## src/rtl/lane_merge_ctrl.sv

```systemverilog
// Purpose : two-lane un-striping merge; buffers each lane in its own FIFO and drains them in strict order 0,1,0,1...
// Latency : a word pushed on edge N can be output on edge N+1 at the earliest (no bypass); data_out/valid_out are registered.
// Backpressure: pause_x asserts when FIFO x holds >= AF_THRESH words; pushing into a full FIFO without a same-edge pop is a sticky error.
//
// Ports:
//   clk_2f, reset_L          - block clock (rising edge) and asynchronous active-low reset
//   lane_x / valid_x         - per-lane input word and push strobe (x = 0,1)
//   data_out / valid_out     - merged output word and its "new word" strobe
//   pause_0 / pause_1        - per-lane almost-full, decoded from the registered counts
//   next_lane                - lane the next output word will be taken from
//   error / state            - sticky overflow flag; FSM state 00 IDLE, 01 ACTIVE, 10 ERROR
module lane_merge_ctrl #(
    parameter int DATA_W    = 32,
    parameter int DEPTH     = 4,
    parameter int AF_THRESH = 3
) (
    input  logic              clk_2f,
    input  logic              reset_L,
    input  logic [DATA_W-1:0] lane_0,
    input  logic              valid_0,
    input  logic [DATA_W-1:0] lane_1,
    input  logic              valid_1,
    output logic [DATA_W-1:0] data_out,
    output logic              valid_out,
    output logic              pause_0,
    output logic              pause_1,
    output logic              next_lane,
    output logic              error,
    output logic [1:0]        state
);

    localparam int PTR_W = $clog2(DEPTH);
    localparam int CNT_W = PTR_W + 1;
    localparam logic [CNT_W-1:0] C_DEPTH = CNT_W'(DEPTH);
    localparam logic [CNT_W-1:0] C_AF    = CNT_W'(AF_THRESH);

    typedef enum logic [1:0] {
        S_IDLE   = 2'b00,
        S_ACTIVE = 2'b01,
        S_ERROR  = 2'b10
    } state_t;

    state_t             r_state;
    logic [DATA_W-1:0]  r_mem0 [DEPTH];
    logic [DATA_W-1:0]  r_mem1 [DEPTH];
    logic [PTR_W-1:0]   r_wp0, r_rp0, r_wp1, r_rp1;
    logic [CNT_W-1:0]   r_cnt0, r_cnt1;
    logic [DATA_W-1:0]  r_data_out;
    logic               r_valid_out;
    logic               r_next_lane;
    logic               r_error;

    logic w_push0, w_push1, w_pop0, w_pop1, w_ovf;
    logic w_wr0, w_wr1, w_rd0, w_rd1;

    // In IDLE lane 1 is only accepted alongside the first lane-0 word, so the
    // stream always starts aligned on lane 0.
    assign w_push0 = valid_0 && (r_state == S_IDLE || r_state == S_ACTIVE);
    assign w_push1 = valid_1 && ((r_state == S_IDLE && valid_0) || r_state == S_ACTIVE);

    // Only the lane selected by next_lane may be popped, and only when non-empty.
    assign w_pop0 = (r_state == S_ACTIVE) && !r_next_lane && (r_cnt0 != '0);
    assign w_pop1 = (r_state == S_ACTIVE) &&  r_next_lane && (r_cnt1 != '0);

    // A same-edge pop frees the slot, so a push into a full FIFO is then legal.
    assign w_ovf = (r_state == S_ACTIVE) &&
                   ((w_push0 && r_cnt0 == C_DEPTH && !w_pop0) ||
                    (w_push1 && r_cnt1 == C_DEPTH && !w_pop1));

    // The overflow edge freezes everything: the offending word is dropped
    // and no other FIFO or output activity takes place.
    assign w_wr0 = w_push0 && !w_ovf;
    assign w_wr1 = w_push1 && !w_ovf;
    assign w_rd0 = w_pop0  && !w_ovf;
    assign w_rd1 = w_pop1  && !w_ovf;

    // Storage needs no reset: counts/pointers define which entries are live.
    always_ff @(posedge clk_2f) begin
        if (w_wr0) r_mem0[r_wp0] <= lane_0;
        if (w_wr1) r_mem1[r_wp1] <= lane_1;
    end

    always_ff @(posedge clk_2f or negedge reset_L) begin
        if (!reset_L) begin
            r_state     <= S_IDLE;
            r_wp0       <= '0;
            r_rp0       <= '0;
            r_wp1       <= '0;
            r_rp1       <= '0;
            r_cnt0      <= '0;
            r_cnt1      <= '0;
            r_data_out  <= '0;
            r_valid_out <= 1'b0;
            r_next_lane <= 1'b0;
            r_error     <= 1'b0;
        end else begin
            case (r_state)
                S_IDLE:   if (valid_0) r_state <= S_ACTIVE;
                S_ACTIVE: if (w_ovf) begin
                              r_state <= S_ERROR;
                              r_error <= 1'b1;
                          end
                S_ERROR:  r_error <= 1'b1;
                default:  r_state <= S_IDLE;
            endcase

            r_valid_out <= w_rd0 || w_rd1;
            if (w_rd0)      r_data_out <= r_mem0[r_rp0];
            else if (w_rd1) r_data_out <= r_mem1[r_rp1];
            if (w_rd0 || w_rd1) r_next_lane <= ~r_next_lane;

            // Pointers wrap naturally since DEPTH is a power of two.
            if (w_wr0) r_wp0 <= r_wp0 + PTR_W'(1);
            if (w_wr1) r_wp1 <= r_wp1 + PTR_W'(1);
            if (w_rd0) r_rp0 <= r_rp0 + PTR_W'(1);
            if (w_rd1) r_rp1 <= r_rp1 + PTR_W'(1);

            case ({w_wr0, w_rd0})
                2'b10:   r_cnt0 <= r_cnt0 + CNT_W'(1);
                2'b01:   r_cnt0 <= r_cnt0 - CNT_W'(1);
                default: r_cnt0 <= r_cnt0;
            endcase
            case ({w_wr1, w_rd1})
                2'b10:   r_cnt1 <= r_cnt1 + CNT_W'(1);
                2'b01:   r_cnt1 <= r_cnt1 - CNT_W'(1);
                default: r_cnt1 <= r_cnt1;
            endcase
        end
    end

    assign data_out  = r_data_out;
    assign valid_out = r_valid_out;
    assign next_lane = r_next_lane;
    assign error     = r_error;
    assign state     = r_state;
    assign pause_0   = (r_cnt0 >= C_AF);
    assign pause_1   = (r_cnt1 >= C_AF);

endmodule

```

## config.mk

```make
export PLATFORM = asap7
export DESIGN_NAME = lane_merge_ctrl
export DESIGN_NICKNAME = d
export VERILOG_FILES = /design/src/rtl/lane_merge_ctrl.sv
export SDC_FILE = /design/constraint.sdc
export NUM_CORES = 1
export LEC_CHECK = 0
export ABC_AREA = 1
export ABC_CLOCK_PERIOD_IN_PS = 410
export BUFFER_PORTS_ARGS = -buffer_cell BUFx2_ASAP7_75t_R
export CORE_ASPECT_RATIO = 0.8
export CORE_MARGIN = 1
export CORE_UTILIZATION = 30
export CORNER = TC
export DETAILED_ROUTE_END_ITERATION = 8
export GPL_TIMING_DRIVEN = 0
export PLACE_DENSITY = 0.52
export SLEW_MARGIN = 15
export SYNTH_ARGS = -nofsm -noshare
export SYNTH_HDL_FRONTEND = slang
export SYNTH_SLANG_ARGS = --single-unit
```

## constraint.sdc

```tcl
# times in ps, capacitances in fF
create_clock -name clk_2f -period 410 [get_ports clk_2f]
set_clock_uncertainty 15 [all_clocks]
set_input_delay 20.5 -clock clk_2f [delete_from_list [all_inputs] [get_ports clk_2f]]
set_output_delay 20.5 -clock clk_2f [all_outputs]
set_load 1 [all_outputs]
```

## asap7_excerpts/config.mk

```make
# Excerpt of asap7/config.mk
# The design's config.mk overrides what is set with ?=.
export DONT_USE_CELLS          = *x1p*_ASAP7* *xp*_ASAP7*
export DONT_USE_CELLS          += SDF* ICG*
export PLACE_DENSITY ?= 0.60
export MIN_ROUTING_LAYER       ?= M2
export MIN_CLK_ROUTING_LAYER   ?= M4
export MAX_ROUTING_LAYER       ?= M7
```

## asap7_excerpts/tech.lef

```lef
# Excerpt of asap7/lef/asap7_tech_1x_201209.lef
LAYER M2
  TYPE ROUTING ;
  DIRECTION HORIZONTAL ;
  WIDTH 0.018 ;
  PITCH 0.045 0.036 ;
END M2
LAYER M3
  TYPE ROUTING ;
  DIRECTION VERTICAL ;
  PITCH 0.036 ;
  WIDTH 0.018 ;
END M3
LAYER M4
  TYPE ROUTING ;
  DIRECTION HORIZONTAL ;
  PITCH 0.048 ;
  WIDTH 0.024 ;
END M4
LAYER M5
  TYPE ROUTING ;
  DIRECTION VERTICAL ;
  PITCH 0.048 ;
  WIDTH 0.024 ;
END M5
LAYER M6
  TYPE ROUTING ;
  DIRECTION HORIZONTAL ;
  PITCH 0.064 ;
  WIDTH 0.032 ;
END M6
LAYER M7
  TYPE ROUTING ;
  DIRECTION VERTICAL ;
  PITCH 0.064 ;
  WIDTH 0.032 ;
  TYPE ROUTING ;
  DIRECTION VERTICAL ;
END M7
# Excerpt of asap7/lef/asap7sc7p5t_28_R_1x_220121a.lef
SITE asap7sc7p5t
  CLASS CORE ;
  SIZE 0.054 BY 0.270 ;
END asap7sc7p5t
```

## asap7_excerpts/setRC.tcl

```tcl
# Excerpt of asap7/setRC.tcl
# kohm/um and fF/um, for estimates until the routed wires are extracted.
set_layer_rc -layer M2 -resistance 4.62311E-02 -capacitance 1.84542E-01
set_layer_rc -layer M3 -resistance 3.63251E-02 -capacitance 1.53955E-01
set_layer_rc -layer M4 -resistance 2.03083E-02 -capacitance 1.89434E-01
set_layer_rc -layer M5 -resistance 1.93005E-02 -capacitance 1.71593E-01
set_layer_rc -layer M6 -resistance 1.18619E-02 -capacitance 1.76146E-01
set_layer_rc -layer M7 -resistance 1.25311E-02 -capacitance 1.47030E-01
set_wire_rc -signal -resistance 3.23151E-02 -capacitance 1.73323E-01
set_wire_rc -clock -resistance 5.13971E-02 -capacitance 1.44549E-01
```

## asap7_excerpts/cells.lib

```liberty
/* Parts of the Liberty data used for synthesis and timing (excerpt, values as in the source).
   Cells: for some kinds of gate, the type with the most total area after synthesis of run 1. It
   also covers part of the worst setup path after synthesis of run 1. Some of that path's arcs have
   their delay table, with only the index points near the path's slews and loads. Units and nominal
   conditions, the same in each file, are given once. Everything else is left out. */
/* asap7/lib/NLDM/asap7sc7p5t_AO_RVT_TT_nldm_211120.lib.gz */
library (asap7sc7p5t_AO_RVT_TT_nldm_211120) {
  delay_model : table_lookup;
  capacitive_load_unit (1,ff);
  leakage_power_unit : "1pW";
  time_unit : "1ps";
  voltage_unit : "1V";
  input_threshold_pct_fall : 50;
  input_threshold_pct_rise : 50;
  nom_temperature : 25;
  nom_voltage : 0.7;
  output_threshold_pct_fall : 50;
  output_threshold_pct_rise : 50;
  slew_lower_threshold_pct_fall : 10;
  slew_lower_threshold_pct_rise : 10;
  slew_upper_threshold_pct_fall : 90;
  slew_upper_threshold_pct_rise : 90;
  operating_conditions (PVT_0P7V_25C) {
    process : 1;
    temperature : 25;
    voltage : 0.7;
  }
  cell (AO21x1_ASAP7_75t_R) {
    area : 0.08748;
    leakage_power () {
      value : 121.333;
    }
    pin (Y) {
      direction : output;
      function : "(A1 * A2) + (B)";
    }
    pin (A1) {
      direction : input;
      capacitance : 0.556025;
      rise_capacitance : 0.556025;
      fall_capacitance : 0.547479;
    }
    pin (A2) {
      direction : input;
      capacitance : 0.57002;
      rise_capacitance : 0.57002;
      fall_capacitance : 0.56961;
    }
    pin (B) {
      direction : input;
      capacitance : 0.570737;
      rise_capacitance : 0.56451;
      fall_capacitance : 0.570737;
    }
  }
}
/* asap7/lib/NLDM/asap7sc7p5t_INVBUF_RVT_TT_nldm_220122.lib.gz */
library (asap7sc7p5t_INVBUF_RVT_TT_nldm_211120) {
  lu_table_template (delay_template_7x7_x1) {
    variable_1 : input_net_transition;
    variable_2 : total_output_net_capacitance;
  }
  cell (BUFx3_ASAP7_75t_R) {
    area : 0.08748;
    pin (Y) {
      direction : output;
      function : "A";
      timing () {
        related_pin : "A";
        timing_sense : positive_unate;
        timing_type : combinational;
        cell_rise (delay_template_7x7_x1) {
          index_1 ("10, 20, 40");
          index_2 ("2.88, 5.76, 11.52");
          values ( \
            "19.5031, 23.7218, 31.6066", \
            "22.7706, 26.961, 34.7612", \
            "28.069, 32.3295, 40.228" \
          );
        }
      }
    }
    pin (A) {
      direction : input;
      capacitance : 0.62959;
      rise_capacitance : 0.62959;
      fall_capacitance : 0.629566;
    }
  }
}
/* asap7/lib/NLDM/asap7sc7p5t_OA_RVT_TT_nldm_211120.lib.gz */
library (asap7sc7p5t_OA_RVT_TT_nldm_211120) {
  cell (OAI21x1_ASAP7_75t_R) {
    area : 0.11664;
    leakage_power () {
      value : 140.085;
    }
    pin (Y) {
      direction : output;
      function : "(!A1 * !A2) + (!B)";
    }
    pin (A1) {
      direction : input;
      capacitance : 1.1124;
      rise_capacitance : 1.1124;
      fall_capacitance : 1.09705;
    }
    pin (A2) {
      direction : input;
      capacitance : 0.952497;
      rise_capacitance : 0.952497;
      fall_capacitance : 0.952422;
    }
    pin (B) {
      direction : input;
      capacitance : 1.25069;
      rise_capacitance : 1.24855;
      fall_capacitance : 1.25069;
    }
  }
}
/* asap7/lib/NLDM/asap7sc7p5t_SEQ_RVT_TT_nldm_220123.lib */
library (asap7sc7p5t_SEQ_RVT_TT_nldm_220123) {
  lu_table_template (delay_template_7x7) {
    variable_1 : input_net_transition;
    variable_2 : total_output_net_capacitance;
  }
  cell (DFFASRHQNx1_ASAP7_75t_R) {
    area : 0.37908;
    pin (QN) {
      direction : output;
      function : "IQN";
      timing () {
        related_pin : "CLK";
        timing_sense : non_unate;
        timing_type : rising_edge;
        cell_fall (delay_template_7x7) {
          index_1 ("5, 10");
          index_2 ("2.88, 5.76");
          values ( \
            "67.2161, 80.6453", \
            "68.9454, 82.3745" \
          );
        }
      }
    }
    pin (CLK) {
      direction : input;
      capacitance : 0.462899;
      rise_capacitance : 0.462899;
      fall_capacitance : 0.461096;
    }
    pin (D) {
      direction : input;
      capacitance : 0.561679;
      rise_capacitance : 0.561679;
      fall_capacitance : 0.558755;
    }
    pin (RESETN) {
      direction : input;
      capacitance : 0.73979;
      rise_capacitance : 0.73979;
      fall_capacitance : 0.737324;
    }
    pin (SETN) {
      direction : input;
      capacitance : 1.07945;
      rise_capacitance : 1.07724;
      fall_capacitance : 1.07945;
    }
    ff (IQN,IQNN) {
      clear : "!SETN";
      clocked_on : "CLK";
      next_state : "!D";
      preset : "!RESETN";
    }
  }
  cell (DFFHQNx1_ASAP7_75t_R) {
    area : 0.2916;
    leakage_power () {
      value : 229.737;
    }
    pin (QN) {
      direction : output;
      function : "IQN";
    }
    pin (CLK) {
      direction : input;
      capacitance : 0.474736;
      rise_capacitance : 0.474467;
      fall_capacitance : 0.474736;
    }
    pin (D) {
      direction : input;
      capacitance : 0.558822;
      rise_capacitance : 0.558822;
      fall_capacitance : 0.555706;
    }
    ff (IQN,IQNN) {
      clocked_on : "CLK";
      next_state : "!D";
    }
  }
}
/* asap7/lib/NLDM/asap7sc7p5t_SIMPLE_RVT_TT_nldm_211120.lib.gz */
library (asap7sc7p5t_SIMPLE_RVT_TT_nldm_211120) {
  lu_table_template (delay_template_7x7_x1) {
    variable_1 : input_net_transition;
    variable_2 : total_output_net_capacitance;
  }
  cell (NAND2x2_ASAP7_75t_R) {
    area : 0.1458;
    pin (Y) {
      direction : output;
      function : "(!A) + (!B)";
      timing () {
        related_pin : "B";
        timing_sense : negative_unate;
        timing_type : combinational;
        cell_rise (delay_template_7x7_x1) {
          index_1 ("10, 20, 40");
          index_2 ("1.44, 2.88, 5.76, 11.52");
          values ( \
            "10.295, 13.3457, 19.2224, 30.8196", \
            "13.4508, 16.9193, 22.8014, 34.3481", \
            "17.9853, 22.6464, 30.0821, 42.0118" \
          );
        }
      }
    }
    pin (A) {
      direction : input;
      capacitance : 1.92205;
      rise_capacitance : 1.92205;
      fall_capacitance : 1.84754;
    }
    pin (B) {
      direction : input;
      capacitance : 2.03952;
      rise_capacitance : 2.03814;
      fall_capacitance : 2.03952;
    }
  }
  cell (NOR2x2_ASAP7_75t_R) {
    area : 0.1458;
    pin (Y) {
      direction : output;
      function : "(!A * !B)";
      timing () {
        related_pin : "B";
        timing_sense : negative_unate;
        timing_type : combinational;
        cell_rise (delay_template_7x7_x1) {
          index_1 ("10, 20, 40");
          index_2 ("5.76, 11.52");
          values ( \
            "18.6496, 29.9308", \
            "21.7877, 33.1574", \
            "27.949, 39.6375" \
          );
        }
      }
    }
    pin (A) {
      direction : input;
      capacitance : 1.93079;
      rise_capacitance : 1.86264;
      fall_capacitance : 1.93079;
    }
    pin (B) {
      direction : input;
      capacitance : 2.05083;
      rise_capacitance : 2.05083;
      fall_capacitance : 2.04352;
    }
  }
}
```

## Use of the excerpt's cells after synthesis of run 1

Cells by type:

| cell | count | total area (um^2) |
|---|---|---|
| DFFHQNx1 | 256 | 74.650 |
| OAI21x1 | 287 | 33.476 |
| AO21x1 | 321 | 28.081 |
| DFFASRHQNx1 | 51 | 19.333 |
| BUFx3 | 42 | 3.674 |
| NOR2x2 | 7 | 1.021 |
| NAND2x2 | 4 | 0.583 |
| other types (21) | 508 | 43.536 |
| all cells | 1476 | 204.353 |

## Slew, load and delay along the worst setup path after synthesis of run 1

Ideal clock, no wire load.

- Path kind: reg-to-reg
- Launch clock arrival: 0.0 ps

Arc by arc:

| cell | timing arc | edges | input transition (ps) | fanout | output load (fF) | cell delay (ps) | output arrival (ps) |
|---|---|---|---|---|---|---|---|
| DFFASRHQNx1 | CLK to QN | rise to fall | 0.0 | 5 | 5.61 | 78.2 | 78.2 |
| NAND2x1 | A to Y | fall to rise | 55.5 | 3 | 3.91 | 41.3 | 119.5 |
| AOI21x1 | A1 to Y | rise to fall | 49.6 | 2 | 2.99 | 27.3 | 146.8 |
| NAND2x2 | B to Y | fall to rise | 32.2 | 3 | 3.35 | 21.5 | 168.3 |
| AOI21x1 | A1 to Y | rise to fall | 25.8 | 3 | 4.66 | 26.1 | 194.4 |
| NOR2x2 | B to Y | fall to rise | 36.3 | 8 | 7.70 | 30.7 | 225.2 |
| AND3x1 | A to Y | rise to rise | 42.2 | 1 | 0.63 | 30.8 | 256.0 |
| BUFx3 | A to Y | rise to rise | 12.9 | 10 | 7.73 | 27.4 | 283.3 |
| BUFx3 | A to Y | rise to rise | 26.7 | 10 | 9.89 | 34.4 | 317.7 |
| NAND2x1 | B to Y | rise to fall | 33.1 | 1 | 1.25 | 14.6 | 332.3 |
| OAI21x1 | B to Y | fall to rise | 17.0 | 1 | 0.56 | 8.9 | 341.2 |

- Arrival time: 341.2 ps
- Data required time: 373.8 ps
- Slack: 32.6 ps

==> out/metrics.sh, run 1 <==
RUN_STATUS='finished clean'
FINAL_WTD_CONGESTION=0.561
MAX_CAP_VIOLATIONS=0
REMAINING_DRC_ERRORS=0
DESIGN.PORTCOUNT=107
POSTSYNTHCELLCOUNT=1476
TRACK_USAGE_PCT=8.02
DR_TOTAL_VIAS=15155
CTS_MAX_LEVEL=1
N_FILL_CELL=3425
SLEW_VIOL_FINAL=0
POST-SYNTH-TOP-AREA-FRACTION_PCT=36.5
ANTENNA-DIODE-COUNT=0
LAYOUT_COMMONEST_CELL='BUFx2'
DETAIL_ROUTE.FIRST_PASS.ITERATIONS=4
WORST_SETUP_PATH_END_KIND='register'
SHARE_OF_LAYOUT_CELLS_ABOVE_DRIVE_STRENGTH_1_PCT=31.0
WORSTHOLDPATHTYPE='primary input to register'
SYNTH_SEQUENTIAL_AREA_RATIO_PCT=46.0
FINALINSTANCEAREA_UM2=251
TIMING.FINAL.WS_SETUP_PS=7.63
TIGHTEST_SLEW_PS=160
FIN_NETS=2027
WORST-SETUP-PATH-TYPE='register to register'
DIE_AREA_UM2=790
REGTOREGSTARTPOINT='state[0]'
ROUTED_WL_MM=5.34
DETAIL_ROUTE.VIAS_PER_CELL=6.93
MAX_IR_DROP_VDD_uV=6290
POWER_PER_CELL_AREA_nW_PER_UM2=21000
WORST_SKEW_PAIR.LATE_LATENCY_PS=94
CLOCK_SINK_COUNT=307
SYN_AREA_PER_CELL_UM2=0.138
TRITONCTS_CLOCK_TREE='built'
POST_LAYOUT_NONFILLER_INSTANCES=2186
PLACE_INST=1848
CTS_INSERTED_BUFFERS=18
MIN_PERIOD_OVER_PERIOD_PCT=98.1
PRE_CTS_SLACK_PS=-17.3
GLOBALROUTEOVERFLOWTOTAL=0
NUMBER_OF_PLACEMENT_ROWS=86
GLOBAL_ROUTE.USAGE.M2_PCT=20.7
AREA_GROWTH_PCT=22.7
POST_ROUTE_ANTENNA_NET_VIOLATION_COUNT=0
CRIT_PATH_CELL_CHAIN='INVx3 -> NAND2x2 -> AOI21x1 -> NAND2x2 -> AOI21x1 -> NOR2x2 -> NAND2x2 -> NOR2x2 -> BUFx3 -> OAI21x1 -> BUFx2'
FINAL_HOLD_VIOL_COUNT=0
IO_BUFFER_COUNT=106
INITIAL_CORE_UTIL_PCT=30.2
NETLIST_TOP_CELLS_AREA='DFFHQNx1 37%, OAI21x1 16%, AO21x1 14%'
DP_HPWL_MM=3.84
SYNTH_WARNINGS=1
CRITPATHARRIVALTIME_PS=464
DIE-WIDTH_UM=31.2
TIMING.SETUP.TNS_PS=0
YOSYS.CELL_TYPES.COUNT=28
TOP_ACHIEVABLE_CLOCK_SPEED_MHz=2490
REQUIRED_PS=472
POWER_LEAKAGE_uW=0.204
GLOBALROUTEM3UTIL_PCT=15.8
LARGEST_BUFFER_COUNT_ON_ANY_CLOCK_PATH=3
CRIT_SLOWEST_CELL='DFFASRHQNx1'
CTSROOTBUFFERMASTER='BUFx8'
HOLD_START='valid_1'
SYNTH-SEQ-CELLS=307
FIRST_GLOBAL_VIAS=14057
GR-MAX-USAGE-LAYER='M2'
DRT-WIRELENGTH-PER-CELL_UM=2.44
DIE_H_UM=25.3
DRTITER0DRC=308
BIGGEST_FANOUT_ALONG_THE_WORST_TIMING_PATH=10
GRT_START_MAX_NET_PINS=45
WORSTSETUPSTARTPOINT='state[0]'
START_KIND='register'
SYNTH_AREA_LEADER_CELL='DFFHQNx1'
PLACE_AREA_UM2=221
LAYOUT_COMMON_CELLS='456 x BUFx2, 321 x AO21x1, 287 x OAI21x1, 271 x NAND2x1, 256 x DFFHQNx1'
CRITICAL_PATH.MAX_STAGE_DELAY_PS=75
FINALWORSTPATHREQUIREDPERIOD_PS=402
GRTUSAGEM4_PCT=1.46
CORE_REGION_AREA_UM2=676
CRIT_PATH_FREQUENT_CELL='NAND2x2'
CLK_SLEW_ON_WORST_S_H_PATHS_PS=18
SETUP_VIOLATIONS=0
MAPPEDNETLISTAREA_UM2=204
GRT_FIRST_PASS_WIRELENGTH_MM=7.92
TIMING.SLEW.HEADROOM_PCT=50.0
[cell usage after synthesis]
cell type    instances
AO21x1             321
OAI21x1            287
NAND2x1            272
DFFHQNx1           256
BUFx2               58
INVx1               55
DFFASRHQNx1         51
BUFx3               42
AND3x1              39
AND2x2              27
NOR2x1              12
XOR2x2              12
NOR2x2               7
AOI21x1              6
BUFx4f               5
NAND3x1              5
NAND2x2              4
AOI221x1             3
BUFx6f               3
AOI22x1              2
OA21x2               2
INVx2                1
INVx3                1
NOR3x1               1
OAI22x1              1
OR2x2                1
TIEHIx1              1
XNOR2x2              1
[cell families after synthesis]
kind of cell              count (synthesis)  share of synthesized area (%)
AOI/OAI and AO/OA                       622                           31.1
xor gates and xnor gates                 13                           1.02
buffers and inverters                   165                           5.61
DFF                                     307                           46.0
other                                     1                         0.0214
and+or+nand+nor                         368                           16.3
[through the flow]
| stage | power (uW) | hold WS (ps) | util [%] |
|---|---|---|---|
| final | 5260 | 5.99 | 37.1 |
| after global placement | 4510 | 35.4 | 32.6 |
| after global routing | 5450 | 7.74 | 37.1 |
| after detailed placement | 4530 | 36.0 | 32.6 |
| after floorplan | 4050 | -15.7 | - |
| after CTS | 5250 | 4.45 | 36.9 |
[registers in the layout, summed over array words and instances (netlist names)]
register,flops
r_mem0,128
r_mem1,128
data_out,32
r_cnt0,3
r_cnt1,3
r_rp0,2
r_rp1,2
r_wp0,2
r_wp1,2
state,2
error,1
next_lane,1
valid_out,1
[routing by layer]
metal  routed length [um]  share of wire [%]
M7                      0                  0
M6                      0                  0
M5                    102                1.9
M4                    347                6.5
M3                   2480                 47
M2                   2400                 45
[report_power, final]
part / switching (uW) / internal [uW]
Clock: 323 / 344
Combinational: 1370 / 1170
Sequential: 319 / 1730
Total: 2020 / 3250
[final timing paths]
check | to | slack, ps | cells after the start
setup reg to reg | r_mem0[1][30] | 8 | 11
hold / removal | r_cnt1[2] | 6 | 8
hold reg to reg | r_mem0[3][29] | 36 | 1
setup / recovery | r_mem0[1][30] | 8 | 11
max in group asynchronous | r_cnt0[0] | 307 | 8
min in group asynchronous | r_cnt1[1] | 11 | 7
[critical path, delay by kind of cell (launching register included)]
kind	cells	cell delay [ps]
simple gates	5	130
buf+inv	3	87
flops	1	75
compound gates	3	69
[cell type report]
| cell class | count | area (um2) | area share [%] |
|---|---|---|---|
| multi-input combinational | 1003 | 99.0 | 39.5 |
| sequential | 307 | 94.0 | 37.5 |
| timing repair buffer | 413 | 30.5 | 12.2 |
| buffer | 108 | 8.92 | 3.56 |
| clock buffer | 26 | 6.63 | 2.65 |
| tap | 216 | 6.30 | 2.51 |
| inverter | 57 | 2.55 | 1.02 |
| tie | 51 | 2.23 | 0.889 |
| clock inverter | 5 | 0.671 | 0.267 |
[timing repair]
action,CTS,global route
setup buffers,1,16
hold buffers,290,0
hold endpoints to repair,317,0
pin swaps,0,4
setup endpoints to repair,197,217
Power figures use the tool's default switching activity.
==> run 2, diff against run 1 <==
--- a/config.mk
+++ b/config.mk
@@ -12,8 +12,10 @@
 export CORE_MARGIN = 1
 export CORE_UTILIZATION = 30
 export CORNER = TC
+export CTS_CLUSTER_DIAMETER = 25
 export DETAILED_ROUTE_END_ITERATION = 8
 export GPL_TIMING_DRIVEN = 0
+export MAX_ROUTING_LAYER = M5
 export PLACE_DENSITY = 0.52
 export SLEW_MARGIN = 15
 export SYNTH_ARGS = -nofsm -noshare
==> out/metrics.sh, run 2 (same netlist as run 1, synthesis figures left out) <==
CTS_INSERTED_BUFFERS=18  # unchanged
DIE_H_UM=25.3  # unchanged
REG2REG_TO='r_mem0[1][30]'
WORSTHOLDPATHTYPE='primary input to register'
CTS_MAX_LEVEL=1  # unchanged
MIN_TO='r_cnt1[2]'
SETUP_VIOLATIONS=0  # unchanged
POWER_LEAKAGE_uW=0.204  # about the same
MIN_PERIOD_OVER_PERIOD_PCT=98.0  # about the same
CLK_SLEW_ON_WORST_S_H_PATHS_PS=20  # about the same
RUN_STATUS='finished clean'
TIMING.FINAL.WS_SETUP_PS=8.03  # +0.402 ps
FIN_WORST_HOLD_SLACK_PS=4.99  # -0.996 ps
DP_HPWL_MM=3.84  # unchanged
GLOBALROUTEOVERFLOWTOTAL=0  # unchanged
GRT_FIRST_PASS_WIRELENGTH_MM=7.92  # about the same
INITIAL_CORE_UTIL_PCT=30.2  # unchanged
PRE_CTS_SLACK_PS=-17.4  # -0.0899 ps
CLOCK_SINK_COUNT=307  # unchanged
POST_ROUTE_ANTENNA_NET_VIOLATION_COUNT=0  # unchanged
IO_BUFFER_COUNT=106  # unchanged
FINALWORSTPATHREQUIREDPERIOD_PS=402  # -0.402 ps
N_FILL_CELL=3427  # +0.058%
SLEW_VIOL_FINAL=0  # unchanged
DETAIL_ROUTE.VIAS_PER_CELL=6.93  # about the same
CORE_REGION_AREA_UM2=676  # unchanged
WORST_SETUP_PATH_END_KIND='register'
DRTITER0DRC=288  # -6.5%
HOLD_DEPTH=8  # unchanged
ANTENNA-DIODE-COUNT=0  # unchanged
FINALCOREUTILIZATION_PCT=37.1  # about the same
DIE_AREA_UM2=790  # unchanged
DIE-WIDTH_UM=31.2  # unchanged
START_KIND='register'
POWER_PER_CELL_AREA_nW_PER_UM2=21000  # about the same
FINAL_WTD_CONGESTION=0.610  # +8.8%
REGTOREGSTARTPOINT='state[1]'
ROUTED_WL_MM=5.33  # -0.19%
REQUIRED_PS=480  # +8 ps
CRITPATHARRIVALTIME_PS=472  # +7 ps
LAYOUT_COMMON_CELLS='455 x BUFx2, 321 x AO21x1, 287 x OAI21x1, 271 x NAND2x1, 256 x DFFHQNx1'
TIMING.SLEW.HEADROOM_PCT=55.3  # +5.2 points
REG2REG_SLACK_PS=8  # about the same
TIMING.SETUP.TNS_PS=0  # unchanged
TRITONCTS_CLOCK_TREE='built'
AREA_GROWTH_PCT=22.7  # about the same
LAYOUT_COMMONEST_CELL='BUFx2'
BIGGEST_FANOUT_ALONG_THE_WORST_TIMING_PATH=10  # unchanged
FINAL_HOLD_VIOL_COUNT=0  # unchanged
POWER_uW=5260  # about the same
WORSTREGTOREGCELLS=12  # +1
GRT_START_MAX_NET_PINS=45  # unchanged
DRT-WIRELENGTH-PER-CELL_UM=2.44  # about the same
HOLD_START='valid_1'
WORST-SETUP-PATH-TYPE='register to register'
NUMBER_OF_PLACEMENT_ROWS=86  # unchanged
TOP_ACHIEVABLE_CLOCK_SPEED_MHz=2490  # about the same
REMAINING_DRC_ERRORS=0  # unchanged
FIRST_GLOBAL_VIAS=14025  # -0.23%
FIN_NETS=2025  # -0.099%
TIGHTEST_SLEW_PS=143  # -16.7 ps
CTSROOTBUFFERMASTER='BUFx8'
LARGEST_BUFFER_COUNT_ON_ANY_CLOCK_PATH=3  # unchanged
DR_TOTAL_VIAS=15139  # -0.11%
TRACK_USAGE_PCT=10.4  # +2.4 points
MAX_CAP_VIOLATIONS=0  # unchanged
SHARE_OF_LAYOUT_CELLS_ABOVE_DRIVE_STRENGTH_1_PCT=30.9  # -0.070 points
WORSTSETUPSTARTPOINT='state[1]'
DETAIL_ROUTE.FIRST_PASS.ITERATIONS=4  # unchanged
DESIGN.PORTCOUNT=107  # unchanged
WORST_SKEW_PAIR.LATE_LATENCY_PS=93  # about the same
MAX_IR_DROP_VDD_uV=6280  # -0.17%
## run 2: cell count changes in the layout (fill, tap and decap cells not counted), sizes merged
cell,before,now
BUF,547,545
## run 2: final cells by class
cell class | instances | area [um2] | share of cell area [%]
buffer | 108 | 8.95 | 3.57
clock buffer | 26 | 6.63 | 2.65
clock inverter | 5 | 0.671 | 0.268
inverter | 57 | 2.55 | 1.02
multi-input combinational | 1003 | 99.0 | 39.5
sequential | 307 | 94.0 | 37.5
tap | 216 | 6.30 | 2.51
tie | 51 | 2.23 | 0.890
timing repair buffer | 411 | 30.4 | 12.1
## run 2: how the worst max path moves through the flow
stage                         end  slack [ps]
floorplan           r_mem0[0][10]          33
global placement     data_out[10]         -16
detailed placement   data_out[15]         -17
CTS                 r_mem0[1][30]           3
global route        r_mem0[1][30]          -2
finish              r_mem0[1][30]           8
## run 2: power by group
| part | total, uW | internal, uW | switching, uW |
|---|---|---|---|
| registers | 2050 | 1730 | 320 |
| logic | 2550 | 1170 | 1370 |
| clock network | 666 | 344 | 322 |
| total | 5260 | 3240 | 2020 |
## run 2: layer usage
metal  vias to the layer above  track usage [%]  routed length [um]
M1                        5858                -                   -
M4                         100             1.47                 320
M6                           0                -                   0
M5                           0            0.985                  99
M7                           -                -                   0
M3                         618             15.8                2490
M2                        8563             20.7                2420
## run 2: critical path, stage by stage, from the launching register on
cell and delay (ps):
DFFASRHQNx1 73, BUFx3 30, NAND2x2 11, AOI21x1 22, NAND2x2 18, AOI21x1 32, NOR2x2 35, NAND2x2 29
NOR2x2 34, BUFx6f 35, NAND2x1 17, OAI21x1 12, BUFx2 20
## run 2: what timing repair did
action,in CTS,in global routing
endpoints found under the setup margin,200,219
endpoints found under the hold margin,317,0
hold buffers,289,0
setup buffers,1,15
pin swaps,0,4
## run 2: stage by stage
stage	area, um2	instances
after floorplan	207	1526
after global placement	221	1848
after detailed placement	221	1848
after CTS	249	2169
after global routing	251	2184
final	251	2184
==> run 3, diff against run 2 <==
--- a/config.mk
+++ b/config.mk
@@ -17,6 +17,7 @@
 export GPL_TIMING_DRIVEN = 0
 export MAX_ROUTING_LAYER = M5
 export PLACE_DENSITY = 0.52
+export SETUP_SLACK_MARGIN = 15.0
 export SLEW_MARGIN = 15
 export SYNTH_ARGS = -nofsm -noshare
 export SYNTH_HDL_FRONTEND = slang
==> out/metrics.sh, run 3 (same netlist as run 1, synthesis figures left out) <==
FINAL_WTD_CONGESTION=0.610  # unchanged
GRT_SETUP_UNREPAIRED='true'
TOP_ACHIEVABLE_CLOCK_SPEED_MHz=2600  # +4.4%
DRTITER0DRC=309  # +7.3%
CRIT_PATH_FREQUENT_CELL='NAND2x2'
BIGGEST_FANOUT_ALONG_THE_WORST_TIMING_PATH=10  # unchanged
INITIAL_CORE_UTIL_PCT=30.2  # unchanged
FINAL_HOLD_VIOL_COUNT=0  # unchanged
START_KIND='register'
LARGEST_BUFFER_COUNT_ON_ANY_CLOCK_PATH=3  # unchanged
TRACK_USAGE_PCT=10.4  # about the same
RUN_STATUS='finished clean'
FIN_NETS=2030  # +0.25%
M2WIRELENGTH_MM=2.43  # +0.37%
HOLD_DEPTH=8  # unchanged
MIN_PERIOD_OVER_PERIOD_PCT=93.9  # -4.1 points
FIRST_GLOBAL_VIAS=13977  # -0.34%
ROUTE.M4.WL_UM=343  # +7.2%
PRE_CTS_SLACK_PS=-17.4  # unchanged
DIE_H_UM=25.3  # unchanged
DETAIL_ROUTE.VIAS_PER_CELL=6.93  # about the same
DR_WL_M3_MM=2.50  # +0.68%
DETAIL_ROUTE.FIRST_PASS.ITERATIONS=4  # unchanged
WORST-SETUP-PATH-TYPE='register to register'
CTS_MAX_LEVEL=1  # unchanged
REGTOREGSTARTPOINT='state[0]'
CRIT_PATH_CELL_CHAIN='INVx3 -> NAND2x2 -> AOI21x1 -> NAND2x2 -> AOI21x1 -> NOR2x2 -> NAND2x2 -> BUFx6f -> NOR2x2 -> BUFx6f -> NAND2x1 -> OAI21x1'
SETUP_VIOLATIONS=0  # unchanged
DRT-WIRELENGTH-PER-CELL_UM=2.45  # +0.65%
TIMING.FINAL.WS_SETUP_PS=24.8  # +16.8 ps
DIE_AREA_UM2=790  # unchanged
NUMBER_OF_PLACEMENT_ROWS=86  # unchanged
TRITONCTS_CLOCK_TREE='built'
FINALWORSTPATHREQUIREDPERIOD_PS=385  # -16.8 ps
FINALCOREUTILIZATION_PCT=37.3  # +0.20 points
WORST_SETUP_PATH_END_KIND='register'
N_FILL_CELL=3406  # -0.61%
CRIT_SLOWEST_CELL='DFFASRHQNx1'
SLEW_VIOL_FINAL=0  # unchanged
CLOCK_SINK_COUNT=307  # unchanged
REMAINING_DRC_ERRORS=0  # unchanged
CRITPATHARRIVALTIME_PS=453  # -19 ps
LAYOUT_COMMONEST_CELL='BUFx2'
HOLD_START='valid_1'
LAYOUT_COMMON_CELLS='446 x BUFx2, 321 x AO21x1, 287 x OAI21x1, 270 x NAND2x1, 256 x DFFHQNx1'
GRT_FIRST_PASS_WIRELENGTH_MM=7.91  # -0.11%
ROUTED_WL_MM=5.37  # +0.88%
TIGHTEST_SLEW_PS=145  # +1.53 ps
PLACE_INST=1848  # unchanged
IO_BUFFER_COUNT=106  # unchanged
TIMING.SETUP.TNS_PS=0  # unchanged
WORSTREGTOREGCELLS=12  # unchanged
TIMING.SLEW.HEADROOM_PCT=54.8  # -0.48 points
MAX_IR_DROP_VDD_uV=6310  # +0.43%
CRITICAL_PATH.MAX_STAGE_DELAY_PS=73  # about the same
SHARE_OF_LAYOUT_CELLS_ABOVE_DRIVE_STRENGTH_1_PCT=31.2  # +0.23 points
POWER_LEAKAGE_uW=0.206  # +1.1%
POWER_PER_CELL_AREA_nW_PER_UM2=21000  # +0.15%
CLK_SLEW_ON_WORST_S_H_PATHS_PS=18  # about the same
DESIGN.PORTCOUNT=107  # unchanged
DR_TOTAL_VIAS=15170  # +0.20%
POST_LAYOUT_NONFILLER_INSTANCES=2189  # +0.23%
WORSTSETUPSTARTPOINT='state[0]'
CTS_INSERTED_BUFFERS=18  # unchanged
MAX_CAP_VIOLATIONS=0  # unchanged
WORST_SKEW_PAIR.LATE_LATENCY_PS=93  # about the same
DIE-WIDTH_UM=31.2  # unchanged
CORE_REGION_AREA_UM2=676  # unchanged
WORSTHOLDPATHTYPE='primary input to register'
ANTENNA-DIODE-COUNT=0  # unchanged
CTSROOTBUFFERMASTER='BUFx8'
POST_ROUTE_ANTENNA_NET_VIOLATION_COUNT=0  # unchanged
DP_HPWL_MM=3.84  # unchanged
GLOBALROUTEOVERFLOWTOTAL=0  # unchanged
GRT_START_MAX_NET_PINS=45  # unchanged
REQUIRED_PS=478  # -2 ps
AREA_GROWTH_PCT=23.3
## run 3: path summary, 6_finish.rpt
check	endpoint	slack (ps)
max	r_mem0[1][4]	25
min	r_cnt1[2]	6
max reg2reg	r_mem0[1][4]	25
min reg2reg	r_mem0[3][29]	35
max in group asynchronous	r_cnt0[0]	308
min in group asynchronous	r_cnt1[1]	12
## run 3: timing repair
item	4_1_cts	5_1_grt
endpoints found under the hold margin	317	0
endpoints found under the setup margin	260	249
pin swaps	0	4
setup buffers	3	23
cloned	0	3
hold buffers	281	0
## run 3: report_power, final
group / switching (uW) / total (uW) / internal (uW)
logic: 1390 / 2580 / 1190
registers: 316 / 2040 / 1730
clock network: 322 / 666 / 344
## run 3: layout make-up
type | count | area [um2] | area share (%)
Inverter | 57 | 2.55 | 1.01
Clock inverter | 5 | 0.671 | 0.266
Tie cell | 51 | 2.23 | 0.885
Clock buffer | 26 | 6.63 | 2.63
Multi-Input combinational cell | 1005 | 99.3 | 39.4
Sequential cell | 307 | 94.0 | 37.3
Timing Repair Buffer | 414 | 30.7 | 12.2
Buffer | 108 | 9.55 | 3.79
Tap cell | 216 | 6.30 | 2.50
## run 3: routing by layer
| metal | GRT usage, % | part of all wire, % | vias up |
|---|---|---|---|
| M7 | - | 0 | - |
| M6 | - | 0 | 0 |
| M5 | 0.985 | 1.8 | 0 |
| M4 | 1.47 | 6.4 | 97 |
| M3 | 15.8 | 47 | 654 |
| M2 | 20.7 | 45 | 8549 |
| M1 | - | - | 5870 |
## run 3: stage by stage
step           cell area [um2]  hold slack, ps  power (uW)
2_1_floorplan              207           -15.7        4050
3_3_place_gp               221            35.4        4510
3_5_place_dp               221            36.0        4530
4_1_cts                    249            4.38        5250
5_1_grt                    252            7.50        5480
6_report                   252            5.67        5300
## run 3: worst max-delay path, delay by kind of cell, from the launching register on
kind | cells | cell delay [ps]
buffers and inverters | 3 | 80
DFF | 1 | 73
AOI/OAI and AO/OA | 3 | 66
and+or+nand+nor | 6 | 134
